===== src/rtl/clock_core_param.sv =====
// Parametrised hh:mm:ss time-of-day core with set-mode cursor editing,
// 12/24-h display mapping, a settable hr:min alarm with timed ring, and a day strobe.
module clock_core_param #(
  parameter int TICKS_PER_SEC = 1000,
  parameter int TICK_W        = 10,
  parameter int ALARM_SEC     = 30
) (
  input  logic       i_clk,
  input  logic       i_rstn,
  input  logic       i_tick_en,
  input  logic       i_set,
  input  logic       i_up,
  input  logic       i_down,
  input  logic       i_left,
  input  logic       i_right,
  input  logic       i_mode_12h,
  input  logic       i_alarm_en,
  input  logic       i_alarm_ack,
  output logic [5:0] o_sec,
  output logic [5:0] o_min,
  output logic [4:0] o_hr,
  output logic [4:0] o_disp_hr,
  output logic       o_pm,
  output logic [5:0] o_al_min,
  output logic [4:0] o_al_hr,
  output logic [1:0] o_mode,
  output logic [1:0] o_cursor,
  output logic       o_alarm,
  output logic       o_day
);

  typedef enum logic [1:0] {
    MODE_RUN       = 2'd0,
    MODE_SET_TIME  = 2'd1,
    MODE_SET_ALARM = 2'd2
  } mode_t;

  localparam logic [1:0]        CUR_SEC   = 2'd0;
  localparam logic [1:0]        CUR_MIN   = 2'd1;
  localparam logic [1:0]        CUR_HR    = 2'd2;
  localparam logic [TICK_W-1:0] TICK_MAX  = TICK_W'(TICKS_PER_SEC - 1);
  localparam logic [TICK_W-1:0] TICK_ONE  = TICK_W'(1);
  localparam logic [5:0]        RING_INIT = 6'(ALARM_SEC);

  mode_t             mode_reg;
  logic [1:0]        cursor_reg;
  logic [TICK_W-1:0] tick_reg;
  logic [5:0]        sec_reg;
  logic [5:0]        min_reg;
  logic [4:0]        hr_reg;
  logic [5:0]        al_min_reg;
  logic [4:0]        al_hr_reg;
  logic              alarm_reg;
  logic [5:0]        ring_reg;
  logic              day_reg;

  logic       running;
  logic       tick_wrap;
  logic       sec_wrap;
  logic       min_wrap;
  logic       hr_wrap;
  logic       edit_en;
  logic       up_pulse;
  logic       dn_pulse;
  logic       mv_right;
  logic       mv_left;
  logic       enter_set_time;
  logic       trigger;
  logic [5:0] sec_up, sec_dn, min_up, min_dn, al_min_up, al_min_dn;
  logic [4:0] hr_up, hr_dn, al_hr_up, al_hr_dn;
  logic [5:0] min_after;
  logic [4:0] hr_after;
  logic [1:0] cursor_right;
  logic [1:0] cursor_left;

  // The sub-second counter is frozen only while the time itself is being set.
  assign running        = (mode_reg != MODE_SET_TIME);
  assign tick_wrap      = running && i_tick_en && (tick_reg == TICK_MAX);
  assign sec_wrap       = tick_wrap && (sec_reg == 6'd59);
  assign min_wrap       = sec_wrap && (min_reg == 6'd59);
  assign hr_wrap        = min_wrap && (hr_reg == 5'd23);

  assign edit_en        = !i_set && (mode_reg != MODE_RUN);
  assign up_pulse       = edit_en && i_up && !i_down;
  assign dn_pulse       = edit_en && i_down && !i_up;
  assign mv_right       = edit_en && i_right && !i_left;
  assign mv_left        = edit_en && i_left && !i_right;
  assign enter_set_time = i_set && (mode_reg == MODE_RUN);

  assign sec_up    = (sec_reg == 6'd59)    ? 6'd0  : sec_reg + 6'd1;
  assign sec_dn    = (sec_reg == 6'd0)     ? 6'd59 : sec_reg - 6'd1;
  assign min_up    = (min_reg == 6'd59)    ? 6'd0  : min_reg + 6'd1;
  assign min_dn    = (min_reg == 6'd0)     ? 6'd59 : min_reg - 6'd1;
  assign hr_up     = (hr_reg == 5'd23)     ? 5'd0  : hr_reg + 5'd1;
  assign hr_dn     = (hr_reg == 5'd0)      ? 5'd23 : hr_reg - 5'd1;
  assign al_min_up = (al_min_reg == 6'd59) ? 6'd0  : al_min_reg + 6'd1;
  assign al_min_dn = (al_min_reg == 6'd0)  ? 6'd59 : al_min_reg - 6'd1;
  assign al_hr_up  = (al_hr_reg == 5'd23)  ? 5'd0  : al_hr_reg + 5'd1;
  assign al_hr_dn  = (al_hr_reg == 5'd0)   ? 5'd23 : al_hr_reg - 5'd1;

  // Alarm compares against the time as it will be after this edge's rollover.
  assign min_after = sec_wrap ? min_up : min_reg;
  assign hr_after  = min_wrap ? hr_up : hr_reg;
  assign trigger   = sec_wrap && i_alarm_en &&
                     (hr_after == al_hr_reg) && (min_after == al_min_reg);

  always_comb begin
    cursor_right = CUR_SEC;
    cursor_left  = CUR_SEC;
    if (mode_reg == MODE_SET_ALARM) begin
      // Alarm has no seconds field: the cursor just toggles MIN/HR.
      cursor_right = (cursor_reg == CUR_HR) ? CUR_MIN : CUR_HR;
      cursor_left  = (cursor_reg == CUR_HR) ? CUR_MIN : CUR_HR;
    end else begin
      unique case (cursor_reg)
        CUR_SEC: begin cursor_right = CUR_MIN; cursor_left = CUR_HR;  end
        CUR_MIN: begin cursor_right = CUR_HR;  cursor_left = CUR_SEC; end
        CUR_HR:  begin cursor_right = CUR_SEC; cursor_left = CUR_MIN; end
        default: begin cursor_right = CUR_SEC; cursor_left = CUR_SEC; end
      endcase
    end
  end

  always_ff @(posedge i_clk or negedge i_rstn) begin
    if (!i_rstn) begin
      mode_reg   <= MODE_RUN;
      cursor_reg <= CUR_SEC;
      tick_reg   <= '0;
      sec_reg    <= 6'd0;
      min_reg    <= 6'd0;
      hr_reg     <= 5'd0;
      al_min_reg <= 6'd0;
      al_hr_reg  <= 5'd0;
      alarm_reg  <= 1'b0;
      ring_reg   <= 6'd0;
      day_reg    <= 1'b0;
    end else begin
      if (i_set) begin
        unique case (mode_reg)
          MODE_RUN: begin
            mode_reg   <= MODE_SET_TIME;
            cursor_reg <= CUR_SEC;
          end
          MODE_SET_TIME: begin
            mode_reg   <= MODE_SET_ALARM;
            cursor_reg <= CUR_MIN;
          end
          default: mode_reg <= MODE_RUN;
        endcase
      end else if (mv_right) begin
        cursor_reg <= cursor_right;
      end else if (mv_left) begin
        cursor_reg <= cursor_left;
      end

      if (enter_set_time) begin
        tick_reg <= '0;
      end else if (running && i_tick_en) begin
        tick_reg <= (tick_reg == TICK_MAX) ? '0 : tick_reg + TICK_ONE;
      end

      if (mode_reg == MODE_SET_TIME) begin
        if (up_pulse || dn_pulse) begin
          unique case (cursor_reg)
            CUR_SEC: sec_reg <= up_pulse ? sec_up : sec_dn;
            CUR_MIN: min_reg <= up_pulse ? min_up : min_dn;
            CUR_HR:  hr_reg  <= up_pulse ? hr_up  : hr_dn;
            default: ;
          endcase
        end
      end else if (tick_wrap) begin
        sec_reg <= sec_up;
        if (sec_wrap) min_reg <= min_up;
        if (min_wrap) hr_reg  <= hr_up;
      end

      if (mode_reg == MODE_SET_ALARM && (up_pulse || dn_pulse)) begin
        if (cursor_reg == CUR_HR) al_hr_reg  <= up_pulse ? al_hr_up  : al_hr_dn;
        else                      al_min_reg <= up_pulse ? al_min_up : al_min_dn;
      end

      day_reg <= hr_wrap;

      // Silencing conditions beat a same-cycle trigger.
      if (enter_set_time || i_alarm_ack || !i_alarm_en) begin
        alarm_reg <= 1'b0;
      end else if (trigger) begin
        alarm_reg <= 1'b1;
        ring_reg  <= RING_INIT;
      end else if (alarm_reg && tick_wrap) begin
        if (ring_reg <= 6'd1) alarm_reg <= 1'b0;
        ring_reg <= (ring_reg == 6'd0) ? 6'd0 : ring_reg - 6'd1;
      end
    end
  end

  always_comb begin
    o_disp_hr = hr_reg;
    if (i_mode_12h) begin
      if (hr_reg == 5'd0)      o_disp_hr = 5'd12;
      else if (hr_reg > 5'd12) o_disp_hr = hr_reg - 5'd12;
    end
  end

  assign o_pm     = (hr_reg >= 5'd12);
  assign o_sec    = sec_reg;
  assign o_min    = min_reg;
  assign o_hr     = hr_reg;
  assign o_al_min = al_min_reg;
  assign o_al_hr  = al_hr_reg;
  assign o_mode   = mode_reg;
  assign o_cursor = cursor_reg;
  assign o_alarm  = alarm_reg;
  assign o_day    = day_reg;

endmodule


===== config.mk =====
export PLATFORM = asap7
export DESIGN_NAME = clock_core_param
export DESIGN_NICKNAME = d
export VERILOG_FILES = /design/src/rtl/clock_core_param.sv
export SDC_FILE = /design/constraint.sdc
export NUM_CORES = 1
export LEC_CHECK = 0
export ABC_AREA = 1
export BUFFER_PORTS_ARGS = -buffer_cell BUFx2_ASAP7_75t_R
export CAP_MARGIN = 20
export CORE_ASPECT_RATIO = 0.7
export CORE_MARGIN = 1.2
export CORE_UTILIZATION = 51
export CORNER = TC
export DETAILED_ROUTE_END_ITERATION = 10
export PLACE_DENSITY = 0.72
export RECOVER_POWER = 100
export SLEW_MARGIN = 20
export SYNTH_ARGS = -nofsm -noshare
export SYNTH_HDL_FRONTEND = slang
export SYNTH_SLANG_ARGS = --single-unit

===== constraint.sdc =====
# times in ps, capacitances in fF
create_clock -name i_clk -period 780 [get_ports i_clk]
set_input_delay 156 -clock i_clk [delete_from_list [all_inputs] [get_ports i_clk]]
set_output_delay 156 -clock i_clk [all_outputs]
set_load 0.5 [all_outputs]

==> results of run 1 <==
[per-stage QoR]
step | hold slack, ps | cells | util, % | power, W | cell area, um^2
after CTS | 60.1 | 718 | 57.9 | 0.000414 | 76.3
final | 60.5 | 720 | 57.7 | 0.000411 | 75.9
after detailed placement | 61.1 | 710 | 57.4 | 0.000375 | 75.5
after global routing | 63.4 | 720 | 57.7 | 0.000428 | 75.9
after floorplan | 55.9 | 613 | - | 0.000341 | 72.2
after global placement | 59.6 | 710 | 57.4 | 0.000373 | 75.5
[cells by family (layout without fill, tap and decap cells)]
logic type / Yosys count / count (layout) / share of synthesized area [%]
compound gates: 155 / 155 / 24.7
xor+xnor: 26 / 26 / 5.97
other cells: 1 / 50 / 0.0624
buf+inv: 120 / 157 / 10.0
flops: 50 / 50 / 27.1
simple gates: 212 / 212 / 32.2
[final timing paths]
check | slack (ps) | to | startpoint | cells past startpoint
worst min register to register | 60 | ring_reg[5] | ring_reg[5] | 1
worst min-delay path | 60 | ring_reg[5] | ring_reg[5] | 1
min in group asynchronous | 93 | o_alarm | i_rstn | 1
max in group asynchronous | 598 | o_min[1] | i_rstn | 2
worst max-delay path | 239 | ring_reg[0] | o_min[0] | 15
worst max register to register | 239 | ring_reg[0] | o_min[0] | 15
[report_power, final]
| group | switching (W) | internal, W |
|---|---|---|
| sequential | 0.0000351 | 0.0000872 |
| combinational | 0.000136 | 0.000113 |
| clock | 0.0000255 | 0.0000141 |
[worst max-delay path, stage by stage, from the launching register on]
cell and delay (ps):
DFFASRHQNx1 96, NOR2x1 58, NAND2x2 26, NOR2x1 63
AOI21x1 51, INVx1 26, NOR2x2 14, OAI21x1 19
NAND2x2 20, NOR2x2 14, NAND2x2 11, NOR2x1 19
AOI21x1 47, NOR2x2 22, INVx1 27, OAI21x1 14
[area by class of cell]
class | instances | area [um^2]
fill | 690 | 55.7
multi-input combinational | 393 | 43.8
sequential | 50 | 19.0
inverter | 97 | 4.46
timing repair buffer | 52 | 3.79
tie | 50 | 2.19
tap | 70 | 2.04
clock buffer | 6 | 0.583
clock inverter | 2 | 0.160
[cells in the final DEF, fill, tap and decap left out, types with 3 or more instances in the layout]
cell type,netlist,routed
INVx1,81,89
BUFx2,13,53
NOR2x1,48,52
AO21x1,50,50
DFFASRHQNx1,50,50
TIEHIx1,1,50
NAND2x1,45,46
OAI21x1,34,34
AND3x1,31,31
AND2x2,24,24
XOR2x2,24,24
AOI21x1,21,21
OA21x2,16,16
NAND3x1,16,16
NOR2x2,15,11
OR3x1,9,9
NAND2x2,9,8
AOI22x1,8,8
NOR3x1,7,7
AO22x1,6,6
OA211x2,5,5
AOI221x1,5,5
AO32x1,5,5
BUFx4,0,5
INVx2,10,4
INVx3,3,3
NAND3x2,3,3
[per-layer routing]
metal / vias up / wire length [um] / global-route usage [%]
M6: 0 / 0 / 0
M2: 2772 / 582 / 21.6
M5: 0 / 46 / 1.58
M7: - / 0 / 0
M1: 1964 / - / -
M3: 289 / 627 / 15.3
M4: 45 / 125 / 1.72
==> flow_metrics.tcl, run 1 <==
set metrics [dict create \
    clkTransAtPathRegs_ps 30 \
    yosys.area.top_type "DFFASRHQNx1" \
    place_congestion 0.598 \
    cts_tree "built" \
    syn-instance-count 564 \
    min_path_type "flip-flop to flip-flop" \
    fp-row-count 35 \
    ioPinCount 51 \
    ys.flop_type "DFFASRHQNx1" \
    ys_seq_elements 50 \
    dp_hpwl_um 1100 \
    drc 0 \
    grt_pass1_vias 4495 \
    synth.avg_cell_area_um2 0.124 \
    grt_max_degree 51 \
    ys_seq_area_share_pct 27.1 \
    critPathKind "flip-flop to flip-flop" \
    htree_levels 2 \
    grt_pass1_wl_um 2190 \
    synth_top_area_share_pct 27.1 \
    cts_buffers 5 \
    post_cts_resized 0 \
    grt_remaining_overflow 0 \
    synthTopCellsByArea "DFFASRHQNx1, AO21x1, NOR2x1" \
    cap_violations 0 \
    syn-cell-area_um2 70.1 \
    drive_gt1_share_pct 24.8 \
    syn_to_final_growth_pct 8.39 \
    initial_core_util_pct 53.2 \
    antenna_left 0 \
    powerDensity_nw_per_um2 5410 \
    die_h_um 12.2 \
    worst_setup_path_end_kind "flip-flop" \
    required_ps 834 \
    cts-root-buf "BUFx4" \
    async_reset_ff_share_pct 100 \
    diodes 0 \
    portBuffers 50 \
    die-area_um2 200 \
    worst_pin_slew_ps 160 \
    largest_reg_flops 10 \
    firstDrtPassIters 6 \
    synth.cells.most_frequent "INVx1, AO21x1, DFFASRHQNx1" \
    final_nets 660 \
    drt_wl_total_um 1380 \
    post-route-period-util_pct 69.3 \
    period_minus_slack_ps 541 \
    post_drt_wl_per_cell_um 1.92 \
    setup_viol 0 \
    total_leakage_power_nw 60.5 \
    grt_usage_pct 8.25 \
    maxSlewViolCount 0 \
    tns_ps 0 \
    startpoint_type "flip-flop" \
    ys.warnings.count 1 \
    clockBufferDepth 2 \
    worstPathArrival_ps 595 \
    fmaxAchievable_mhz 1850 \
    finalHoldViolations 0 \
    ctsHoldBuffers 0 \
    worst_slack_ps 239 \
    finClkSkew_ps 4.54 \
    fp.dieW_um 16.4 \
    coreArea_um2 132 \
    critPathMaxFanout 12 \
    dr_total_vias 5070 \
    synth_cell_type_count 41 \
    rsz0062_at_grt "false" \
    drt_iter0_drc 137 \
    pre_cts_ws_ps 254 \
    postCtsSetupBuffers 0 \
    viasPerCell 7.04 \
    irDropWorstVdd_mv 1.44 \
    cts.sinks 50 \
    status "finished clean" \
    synth_most_common_cell "INVx1" \
    insertion_delay_ps 60 \
    max-slew-margin-rel_pct 49.9 \
]
(Power assumes the default switching activity.)
==> inputs of run 2 (changes only) <==
==> constraint.sdc (replaced) <==
# times in ps, capacitances in fF
create_clock -name i_clk -period 561 [get_ports i_clk]
set_input_delay 112.2 -clock i_clk [delete_from_list [all_inputs] [get_ports i_clk]]
set_output_delay 112.2 -clock i_clk [all_outputs]
set_load 0.5 [all_outputs]
==> run 2 against run 1 <==
  * Sequential share of layout area barely moved
  * Non-clock buffer count increased by 1
  * Clock power is 39% higher
  * Via count increased by 0.12%
  * Combinational power grew 39%
  * Largest cell class unchanged
==> flow_metrics.tcl, run 2 (same netlist as run 1, synthesis figures left out) <==
set metrics [dict create \
    clkTransAtPathRegs_ps 29 \
    postCtsSetupBuffers 0 \
    holdWs_ps 48.9 \
    p_seq_share_pct 29.8 \
    switchingPower_w 0.000273 \
    maxSlewViolCount 0 \
    critPathKind "flip-flop to flip-flop" \
    fmaxAchievable_mhz 2000 \
    syn_to_final_growth_pct 8.55 \
    total_leakage_power_nw 60.6 \
    status "finished clean" \
    final_common_cell "INVx1" \
    fp.dieW_um 16.4 \
    die-area_um2 200 \
    grt_max_degree 51 \
    viasPerCell 7.04 \
    clkPwrFrac_pct 9.6 \
    drive_gt1_share_pct 24.9 \
    antenna_left 0 \
    rsz0062_at_grt "false" \
    dp_hpwl_um 1080 \
    clockBufferDepth 2 \
    min_path_type "input port to asynchronous set/reset pin" \
    max-slew-margin-rel_pct 61.3 \
    drt-m2-wl_um 571 \
    tns_ps 0 \
    power_frac_comb_pct 60.6 \
    fp-row-count 35 \
    firstDrtPassIters 4 \
    drt_iter0_drc 129 \
    startpoint_type "flip-flop" \
    period_minus_slack_ps 501 \
    diodes 0 \
    grt_pass1_wl_um 2220 \
    cts.sinks 50 \
    initial_core_util_pct 53.2 \
    grt_remaining_overflow 0 \
    post_cts_resized 0 \
    cap_violations 0 \
    power.total_w 0.000571 \
    ioPinCount 51 \
    dr_total_vias 5076 \
    wl_m4_um 135 \
    dp_cells 711 \
    insertion_delay_ps 60 \
    place_congestion 0.595 \
    powerDensity_nw_per_um2 7510 \
    critPathMaxFanout 12 \
    drt_wl_total_um 1370 \
    largest_reg_flops 10 \
    cts-root-buf "BUFx4" \
    post-route-period-util_pct 89.2 \
    worstPathArrival_ps 555 \
    internal_power_w 0.000298 \
    final_cell_mix "INVx1, BUFx2, NOR2x1" \
    coreArea_um2 132 \
    finClkSkew_ps 4.06 \
    fin_cells 721 \
    wl_m3_um 612 \
    finalHoldViolations 0 \
    portBuffers 50 \
    grt_usage_pct 8.37 \
    worst_setup_path_end_kind "flip-flop" \
    cts_buffers 5 \
    worst_slack_ps 60.3 \
    ctsHoldBuffers 0 \
    setup_viol 0 \
    pre_cts_ws_ps 75.6 \
    worst_pin_slew_ps 124 \
    switching_share_pct 47.8 \
    irDropWorstVdd_mv 2.08 \
    post_drt_wl_per_cell_um 1.89 \
    drc 0 \
    grt_pass1_vias 4590 \
    htree_levels 2 \
    required_ps 616 \
    cts_tree "built" \
    die_h_um 12.2 \
    final_nets 661 \
]
[run 2: cell count changes in the layout (fill, tap and decap cells not counted), sizes merged]
cell  delta
BUF      +1
[run 2: cell type report]
cell class                 count  area, um^2
timing repair buffer          53        3.86
tie                           50        2.19
multi-input combinational    393        43.8
fill                         714        55.6
clock buffer                   6       0.583
tap                           70        2.04
sequential                    50        19.0
inverter                      97        4.45
clock inverter                 2       0.160
[run 2: critical path: stages (launching register included)]
cell         delay, ps
DFFASRHQNx1         95
NOR2x1              57
NAND2x2             29
NOR2x2              38
AOI21x1             39
INVx1               22
NOR2x2              13
OAI21x1             19
NAND2x2             20
NOR2x2              14
NAND2x2             11
NOR2x1              19
AOI21x1             47
NOR2x2              22
INVx1               29
OAI21x1             14
[run 2: per-stage QoR]
| stage | utilization [%] | area (um^2) |
|---|---|---|
| after floorplan | - | 72.2 |
| after global placement | 57.4 | 75.6 |
| after detailed placement | 57.4 | 75.6 |
| after CTS | 58.0 | 76.3 |
| after global routing | 57.8 | 76.0 |
| final | 57.8 | 76.0 |
[run 2: path summary, 6_finish.rpt]
check,startpoint,endpoint,slack [ps],depth (start not counted)
hold reg to reg,ring_reg[5],ring_reg[5],59,1
max in group asynchronous,i_rstn,o_sec[4],359,3
hold / removal,i_rstn,o_al_hr[2],49,1
setup / recovery,o_min[0],ring_reg[3],60,15
setup reg to reg,o_min[0],ring_reg[3],60,15
min in group i_clk,ring_reg[5],ring_reg[5],59,1
[run 2: power by group through the flow]
stage | registers, W | clock network, W | logic, W
floorplan | 0.000151 | 0 | 0.000323
CTS | 0.000172 | 0.0000562 | 0.000347
global route | 0.000172 | 0.0000589 | 0.000363
finish | 0.000170 | 0.0000549 | 0.000346
global placement | 0.000174 | 0 | 0.000344
detailed placement | 0.000175 | 0 | 0.000346
[run 2: metal layers]
metal / vias to the layer above / part of all wire (%) / GRT usage [%]
M1: 1966 / - / -
M2: 2763 / 42 / 21.7
M3: 297 / 45 / 15.1
M4: 50 / 9.9 / 2.21
M5: 0 / 3.4 / 1.95
M6: 0 / 0 / 0
M7: - / 0 / 0
==> inputs of run 3 (changes only) <==
--- a/config.mk
+++ b/config.mk
@@ -8,12 +8,14 @@
 export ABC_AREA = 1
 export BUFFER_PORTS_ARGS = -buffer_cell BUFx2_ASAP7_75t_R
 export CAP_MARGIN = 20
+export CELL_PAD_IN_SITES_DETAIL_PLACEMENT = 0
+export CELL_PAD_IN_SITES_GLOBAL_PLACEMENT = 2
 export CORE_ASPECT_RATIO = 0.7
 export CORE_MARGIN = 1.2
-export CORE_UTILIZATION = 51
+export CORE_UTILIZATION = 40
 export CORNER = TC
 export DETAILED_ROUTE_END_ITERATION = 10
-export PLACE_DENSITY = 0.72
+export PLACE_DENSITY = 0.85
 export RECOVER_POWER = 100
 export SLEW_MARGIN = 20
 export SYNTH_ARGS = -nofsm -noshare
==> run 3 against run 2 <==
  * Cell area grew 0.44%
  * Worst hold slack better by 9.9 ps
  * Combinational power about the same
  * Count of clock-buffer cells in the layout unchanged
  * Maximum frequency decreased by 1.5%
==> flow_metrics.tcl, run 3 (same netlist as run 1, synthesis figures left out) <==
set metrics [dict create \
    status "finished clean" \
    fmaxAchievable_mhz 1970 \
    powerDensity_nw_per_um2 7520 \
    final_common_cell "INVx1" \
    cts_tree "built" \
    finClkSkew_ps 4.62 \
    drc 0 \
    firstDrtPassIters 3 \
    grt_max_degree 28 \
    largest_reg_flops 10 \
    diodes 0 \
    wl_m3_um 648 \
    fp-row-count 40 \
    wl_m4_um 98 \
    drt_wl_total_um 1460 \
    dr_total_vias 5120 \
    nFillCells 940 \
    grt_pass1_wl_um 2320 \
    grt_remaining_overflow 0 \
    maxSlewViolCount 0 \
    max-slew-margin-rel_pct 59.0 \
    critPathKind "flip-flop to flip-flop" \
    setup_viol 0 \
    clkTransAtPathRegs_ps 30 \
    die-area_um2 245 \
    startpoint_type "flip-flop" \
    tns_ps 0 \
    syn_to_final_growth_pct 9.03 \
    rsz0062_at_grt "false" \
    post-route-period-util_pct 90.6 \
    portBuffers 50 \
    final_nets 661 \
    htree_levels 2 \
    worstPathArrival_ps 564 \
    die_h_um 13.5 \
    final_cell_mix "INVx1, BUFx2" \
    grt_usage_pct 7.30 \
    insertion_delay_ps 61 \
    total_leakage_power_nw 60.7 \
    irDropWorstVdd_mv 3.13 \
    ctsHoldBuffers 0 \
    fp.dieW_um 18.2 \
    multi_input_area_um2 43.8 \
    grt_pass1_vias 4535 \
    register_area_um2 19.0 \
    postCtsSetupBuffers 0 \
    place_congestion 0.565 \
    top_layer "M5" \
    drt_iter0_drc 105 \
    drive_gt1_share_pct 25.0 \
    initial_core_util_pct 41.1 \
    viasPerCell 7.00 \
    clockBufferDepth 2 \
    worst_pin_slew_ps 131 \
    worst_slack_ps 52.5 \
    ioPinCount 51 \
    post_cts_resized 0 \
    finalHoldViolations 0 \
    min_path_type "flip-flop to flip-flop" \
    cts.sinks 50 \
    antenna_left 0 \
    period_minus_slack_ps 509 \
    critPathMaxFanout 12 \
    cap_violations 0 \
    required_ps 616 \
    worst_setup_path_end_kind "flip-flop" \
    pre_cts_ws_ps 72.2 \
    coreArea_um2 170 \
    cts_buffers 5 \
    cts-root-buf "BUFx4" \
    worstHoldPathCells 1 \
    ff2ff_path_depth 15 \
    dp_hpwl_um 1170 \
    post_drt_wl_per_cell_um 2.00 \
    drt-m2-wl_um 672 \
]
==> run 3: per-layer routing <==
layer | vias to the layer above | GRT usage [%]
M7 | - | 0
M6 | 0 | 0
M5 | 0 | 1.72
M4 | 45 | 1.75
M3 | 259 | 12.9
M2 | 2851 | 19.5
M1 | 1965 | -
==> run 3: path summary, 6_finish.rpt <==
check,from,endpoint,slack (ps)
hold / removal,ring_reg[5],ring_reg[5],59
setup / recovery,o_min[1],ring_reg[1],52
setup reg to reg,o_min[1],ring_reg[1],52
min in group asynchronous,i_rstn,o_sec[4],62
max in group asynchronous,i_rstn,ring_reg[2],377
hold reg to reg,ring_reg[5],ring_reg[5],59
==> run 3: final cells by class <==
| type | count | share of cell area [%] |
|---|---|---|
| clock buffer | 6 | 0.764 |
| clock inverter | 2 | 0.210 |
| inverter | 97 | 5.84 |
| multi-input combinational | 393 | 57.4 |
| sequential | 50 | 24.8 |
| tap | 80 | 3.05 |
| tie | 50 | 2.86 |
| timing repair buffer | 53 | 5.10 |
==> run 3: worst max-delay path: stages, from the launching register on <==
cell,delay (ps)
DFFASRHQNx1,97
NOR2x1,55
NAND2x2,29
NOR2x2,38
AOI21x1,42
INVx1,23
NOR2x2,13
OAI21x1,19
NAND2x2,20
NOR2x2,12
NAND2x1,16
NOR2x2,18
AOI21x1,46
NOR2x2,22
INVx1,28
OAI21x1,14
==> run 3: report_power, final <==
group	internal, W	switching (W)
sequential	0.000121	0.0000491
clock	0.0000196	0.0000361
combinational	0.000158	0.000190
==> run 3: metrics by stage <==
| step | instance area [um^2] | hold slack [ps] | utilization [%] | total power (W) | std cells |
|---|---|---|---|---|---|
| 3_3_place_gp | 76.1 | 59.0 | 44.7 | 0.000524 | 723 |
| 2_1_floorplan | 72.2 | 55.9 | - | 0.000474 | 613 |
| 4_1_cts | 76.8 | 60.1 | 45.1 | 0.000582 | 731 |
| 6_report | 76.4 | 58.8 | 44.9 | 0.000574 | 731 |
| 3_5_place_dp | 76.1 | 61.2 | 44.7 | 0.000526 | 723 |
| 5_1_grt | 76.4 | 61.6 | 44.9 | 0.000600 | 731 |
